`config.mk`:
```
export PLATFORM = asap7
export DESIGN_NAME = led_addr_seq
export DESIGN_NICKNAME = d
export VERILOG_FILES = /design/src/rtl/led_addr_seq.sv
export SDC_FILE = /design/constraint.sdc
export NUM_CORES = 1
export LEC_CHECK = 0
export BUFFER_PORTS_ARGS = -buffer_cell BUFx2_ASAP7_75t_R
export CORE_UTILIZATION = 55
export CORNER = BC
export CTS_CLUSTER_DIAMETER = 15
export CTS_CLUSTER_SIZE = 30
export DETAILED_ROUTE_END_ITERATION = 10
export PLACE_DENSITY_LB_ADDON = 0.2
export SLEW_MARGIN = 20
export SYNTH_ARGS = -nofsm -noshare
export SYNTH_HDL_FRONTEND = slang
export SYNTH_SLANG_ARGS = --single-unit
```
`constraint.sdc`:
```
# times in ps, capacitances in fF
create_clock -name clk -period 410 [get_ports clk]
set_clock_uncertainty 5 [all_clocks]
set_input_delay 82 -clock clk [delete_from_list [all_inputs] [get_ports clk]]
set_output_delay 82 -clock clk [all_outputs]
set_load 0.5 [all_outputs]
```
`src/rtl/led_addr_seq.sv`:
```
// -----------------------------------------------------------------------------
// led_addr_seq
//   Address sequencer feeding the LED pattern ROM stage. A prescaler divides
//   the system clock down to a visible step rate; each prescaler wrap advances
//   the ROM address by ADDR_STEP (modulo 2^ADDR_W). A hold request/acknowledge
//   handshake lets the PR controller freeze the pattern path and disable the
//   ROM before the reconfigurable module is swapped.
//
//   Parameters:
//     TICK_DIV  : clk cycles per address step (2 .. 2^32-1)
//     ADDR_W    : ROM address width
//     ADDR_STEP : address increment per step
//
//   Ports:
//     clk      : system clock (only clock)
//     en       : asynchronous active-low reset
//     run      : 1 = sequence runs, 0 = return to idle
//     hold_req : freeze/decouple request from the PR controller
//     hold_ack : 1 = outputs frozen, ROM disabled, safe to reconfigure
//     addr     : registered ROM address
//     ram_en   : registered ROM enable (0 forces ROM output to SRVAL)
//     tick     : one-cycle pulse when addr takes a new stepped value
//     busy     : 1 whenever the sequencer is not idle
// -----------------------------------------------------------------------------
module led_addr_seq #(
  parameter int unsigned TICK_DIV  = 32'd50000000,
  parameter int unsigned ADDR_W    = 12,
  parameter int unsigned ADDR_STEP = 1
) (
  input  logic              clk,
  input  logic              en,
  input  logic              run,
  input  logic              hold_req,
  output logic              hold_ack,
  output logic [ADDR_W-1:0] addr,
  output logic              ram_en,
  output logic              tick,
  output logic              busy
);

  localparam int unsigned       PRE_W    = $clog2(TICK_DIV);
  localparam logic [PRE_W-1:0]  PRE_LAST = PRE_W'(TICK_DIV - 1);
  localparam logic [ADDR_W-1:0] STEP     = ADDR_W'(ADDR_STEP);

  typedef enum logic [1:0] {
    IDLE,
    RUN,
    DRAIN,
    HOLD
  } state_t;

  state_t            state_q, state_d;
  logic [PRE_W-1:0]  pre_q, pre_d;
  logic              drain_q, drain_d;
  logic [ADDR_W-1:0] addr_d;
  logic              tick_d;
  logic              term;

  assign term = (state_q == RUN) && (pre_q == PRE_LAST);

  // Next-state and next-output logic. All outputs are registered from the
  // values computed here, so no input reaches an output combinationally.
  always_comb begin
    state_d = state_q;
    pre_d   = pre_q;
    drain_d = drain_q;
    addr_d  = addr;
    tick_d  = 1'b0;

    case (state_q)
      IDLE: begin
        pre_d   = '0;
        addr_d  = '0;
        drain_d = 1'b0;
        if (hold_req)  state_d = HOLD;
        else if (run)  state_d = RUN;
      end

      RUN: begin
        // The prescaler keeps counting in the cycle a transition is taken,
        // so a terminal count there still steps addr and pulses tick.
        if (term) begin
          pre_d  = '0;
          addr_d = addr + STEP;
          tick_d = 1'b1;
        end else begin
          pre_d  = pre_q + PRE_W'(1);
        end

        if (hold_req) begin
          state_d = DRAIN;
          drain_d = 1'b0;
        end else if (!run) begin
          state_d = IDLE;
          pre_d   = '0;
          // A coinciding step wins; IDLE clears addr one cycle later.
          if (!term) addr_d = '0;
        end
      end

      DRAIN: begin
        // Two cycles with the ROM still enabled so its 1-cycle read
        // latency settles on the last pattern before it is disabled.
        drain_d = 1'b1;
        if (drain_q) state_d = HOLD;
      end

      HOLD: begin
        if (!hold_req) begin
          if (run) begin
            state_d = RUN;
          end else begin
            state_d = IDLE;
            addr_d  = '0;
            pre_d   = '0;
          end
        end
      end

      default: state_d = IDLE;
    endcase
  end

  always_ff @(posedge clk or negedge en) begin
    if (!en) begin
      state_q  <= IDLE;
      pre_q    <= '0;
      drain_q  <= 1'b0;
      addr     <= '0;
      tick     <= 1'b0;
      ram_en   <= 1'b0;
      hold_ack <= 1'b0;
      busy     <= 1'b0;
    end else begin
      state_q  <= state_d;
      pre_q    <= pre_d;
      drain_q  <= drain_d;
      addr     <= addr_d;
      tick     <= tick_d;
      ram_en   <= (state_d == RUN) || (state_d == DRAIN);
      hold_ack <= (state_d == HOLD);
      busy     <= (state_d != IDLE);
    end
  end

endmodule

```
# == Word-level counts from Yosys, hierarchy flattened ==
# Cells that the tools add are included.
# totals
wordCells,53
input_bits,4
ff_bits,45
ramBits,0
mem_bits_ro,0
latch_bits,0
mem_count,0
# op_classes
order_cmp,0
bitwise_logic,0
addsub,2
reduce_logical,8
eq_ne,10
shifts,0
muxes,25
div,0
n_mul,0
# op_table
cell,n
$mux 26,5
$pmux 26 s3,1
$mux 12,6
$pmux 12 s3,1
$add 26x1->26 const B,1
$eq 26x26->1 const B,1
$add 12x1->12 const B,1
$mux 2,6
$eq 2x2->1 const B,4
$pmux 2 s4,1
$ne 2x2->1 const B,3
$reduce_bool 3->1,2
$eq 2x1->1 const B,2
$mux 1,4
$pmux 1 s3,1
$reduce_and 3->1,1
$logic_not 2->1,1
$reduce_and 2->1,1
$reduce_bool 2->1,1
$logic_and 1x1->1,1
$logic_or 1x1->1,1

# == Longest topological paths before layout ==
# logic_depth
depth_word,7
ltp_mapped,8

# == Least setup slack after synthesis ==
# No wires, ideal clock.
# synth_path
kind,input-to-reg
start,input port run
end,register pre_q[23]
arrival_ps,245.6
path_slack_ps,144.8
required_ps,390.4
path_buffers,0
stages,6
path_cell_list,OR3x1 > AO211x2 > OR4x2 > OR4x1 > XOR2x2 > AND2x4
# synth_via
elab_chain_len,3
# synth_lines
item,line,source
from (decl),32,"input logic run,"
$mux 26,93,end else if (!run) begin
$mux 26,90,if (hold_req) begin
$pmux 26 s3,70,case (state_q)
to (signal assigned),136,pre_q <= pre_d;
to (decl),53,"logic [PRE_W-1:0] pre_q, pre_d;"
# Parallel ways exist; a longest one is shown, timed or not.
# A chain may end at the register's enable or synchronous reset.

# == Final worst setup path ==
# layout_path
start,register pre_q[0]
end,register pre_q[19]
# layout_via
elab_chain_len,6
# layout_lines
item,line,source
branches (longest 2 deep; another with $add 26x1->26),--,
$mux 26 *,82,if (term) begin
$mux 26,93,
$mux 26 *,90,
$pmux 26 s3 *,70,
# Mark *: on every way between the ends.

==> metrics.yaml <==
synth:
  synth_area_per_cell_um2: 0.1466
  syn-cell-area_um2: 35.34
  synth_ff_type: "DFFASRHQNx1"
  synth_area_leaders: "DFFASRHQNx1 48%, AND3x1 5.7%, AND2x2 4.0%, NAND2x1 3.5%, NOR2x1 3.5%"
  synthArstFlopShare_pct: 100.0
  synth_warnings: 1
  synth_seq_cells: 45
  ys_seq_area_share_pct: 48.27
  synth_fa_ha_area_share_pct: 0
  synth_xor_area_share_pct: 5.033
  synth_compound_area_share_pct: 10.68
  synth_comb_area_leader: "simple AND/OR/NAND/NOR gates"
  yosysTopAreaCellShare_pct: 48.27
  postSynthCellCount: 241
  synthSimpleGateAreaFrac_pct: 31.48
  synth_top_area_cell: "DFFASRHQNx1"
  ys_types: 31
floorplan:
  start_util_pct: 56.86
  die_w_um: 10.02
  die-area_um2: 100.3
  ios: 20
  rows: 29
  core_um2: 62.15
  die_y_um: 10.02
final_layout:
  stdcell_count: 365
  drive_gt1_share_pct: 23.78
  layout_common_cells: "45 x DFFASRHQNx1, 45 x TIEHIx1, 27 x INVx1"
  antenna_cells: 0
  area.growth.synth_to_final_pct: 15.76
  nFillCells: 345
  nets: 310
clock_network:
  clock_sinks: 45
  cts_resized: 0
  clk_pin_slew_ps: 28
  ctsHoldBuffers: 0
  cts_buffers: 5
  clock_latency_ps: 40
  tritoncts: "built"
  htreeDepth: 2
  cts_setup_buffers: 0
  ctsRootBufferMaster: "BUFx2"
  cts_buffer_depth: 2
sta:
  fmax_ghz: 3.493
  finalSetupViolCount: 0
  hold_ws_ps: 34.24
  relSlewSlack_pct: 52.64
  period_share_pct: 69.83
  hold_viol_final: 0
  rsz0062_at_grt: "no"
  timing_worst_slew_pin_value_ps: 151.5
  tns_ps: 0
  slew_violations: 0
  fin_crit_ps: 286.3
routing:
  vias: 2345
  remaining_drc_errors: 0
  first_pass_iters: 3
  drt_first_iter_violations: 61
  antenna_left: 0
  wirelength_um: 569
  vias_per_cell: 6.425
  wl_per_cell_um: 1.559
power_and_ir_drop:
  clkPwrFrac_pct: 31.8
  switching_power_uw: 121.9
  ir_drop_mv: 2.446
  leakage_nw: 18.44
  internal_power_uw: 210.9
  combPwrFrac_pct: 24.8
  pwr-share-seq_pct: 43.4
  powerDensity_nw_per_um2: 8134
  switching_share_pct: 36.63
placed_design:
  gp_congestion: 0.5297
  dp.cells: 357
  portBuffers: 19
  dpl.hpwl_um: 426.4
worst_setup_path:
  crit_path_frequent_cell: "OR4x1"
  start_kind: "flop"
  crit_buf_inv: 0
  path_max_fanout: 27
  cp.arrival_ps: 316
  critPathRequiredTime_ps: 440
  crit_family: "compound AO/OA/AOI/OAI gates"
  path_cells: "OR4x1 -> OR4x1 -> OR4x1 -> AO21x1 -> OA211x2"
  critPathCaptureType: "flop"
  worst_path_max_delay_cell: "OA211x2"
  critical_path_class: "reg -> reg"
  cpPeakStageDelay_ps: 59
job:
  cap_violations: 0
grt:
  grt_util_all_layers_pct: 7.418
  grt_pass1_wl_um: 985
  grt_pass1_vias: 2217
  grt_max_degree: 46
  overflow: 0
worst_hold_path:
  holdCritPathClass: "reg -> reg"
outcome:
  outcome: "completed"
## cell families after synthesis
family	count (synthesis)
compound gates	34
xor+xnor	11
simple gates	118
flops	45
other cells	1
buf+inv	32
## synth_stat cells, types with 7 or more instances
library cell and count:
NOR2x1 14, INVx1 27, AND3x1 23, OR3x1 13, DFFASRHQNx1 45, AO21x1 13
AND4x1 11, AND2x2 16, OR2x2 8, OR4x1 10, OAI21x1 7, NAND2x1 14
## layout make-up
| type | count | area (um^2) | share of cell area [%] |
|---|---|---|---|
| multi-input combinational | 163 | 16.68 | 40.77 |
| clock buffer | 8 | 0.9477 | 2.316 |
| sequential | 45 | 17.06 | 41.70 |
| timing repair buffer | 19 | 1.385 | 3.386 |
| tie | 45 | 1.968 | 4.811 |
| tap | 58 | 1.691 | 4.134 |
| inverter | 27 | 1.181 | 2.887 |
## worst paths after layout
path                                      start                     to  slack [ps]  cells past startpoint
setup / recovery           pre_q[0]$_DFFE_PN0P_  pre_q[19]$_DFFE_PN0P_         124                      5
hold / removal              drain_q$_DFFE_PN0P_    drain_q$_DFFE_PN0P_          34                      1
setup reg to reg           pre_q[0]$_DFFE_PN0P_  pre_q[19]$_DFFE_PN0P_         124                      5
hold reg to reg             drain_q$_DFFE_PN0P_    drain_q$_DFFE_PN0P_          34                      1
max in group asynchronous                    en   state_q[0]$_DFF_PN0_         307                      1
min in group asynchronous                    en  pre_q[21]$_DFFE_PN0P_          58                      1
## metal layers
layer	wire length, um	GRT usage [%]	up-vias
M7	0	0	-
M5	11	1.787	0
M4	37	1.918	16
M2	230	17.21	1316
M6	0	0	0
M3	289	15.24	100
M1	-	-	913
## power by group through the flow
| stage | Combinational (mW) | Sequential [mW] | Clock [mW] |
|---|---|---|---|
| 3_3_place_gp | 0.0822 | 0.147 | 0 |
| 2_1_floorplan | 0.0793 | 0.140 | 0 |
| 4_1_cts | 0.0830 | 0.144 | 0.108 |
| 5_1_grt | 0.0872 | 0.145 | 0.112 |
| 3_5_place_dp | 0.0829 | 0.148 | 0 |
| 6_report | 0.0825 | 0.144 | 0.106 |
## sequential cells by signal, summed over array words and instances (netlist names)
register / cells
addr: 12
busy: 1
hold_ack: 1
pre_q: 26
ram_en: 1
tick: 1
state_q: 2
drain_q: 1
## through the flow
step                area, um^2  utilization, %  power, mW  setup WS, ps
global route             40.91           65.82     0.3447         115.5
finish                   40.91           65.82     0.3328         123.7
CTS                      40.91           65.82     0.3347         129.1
floorplan                37.27               -     0.2191         144.8
global placement         39.96           64.30     0.2294         119.0
detailed placement       39.96           64.30     0.2307         115.3
Power figures use the tool's default switching activity.
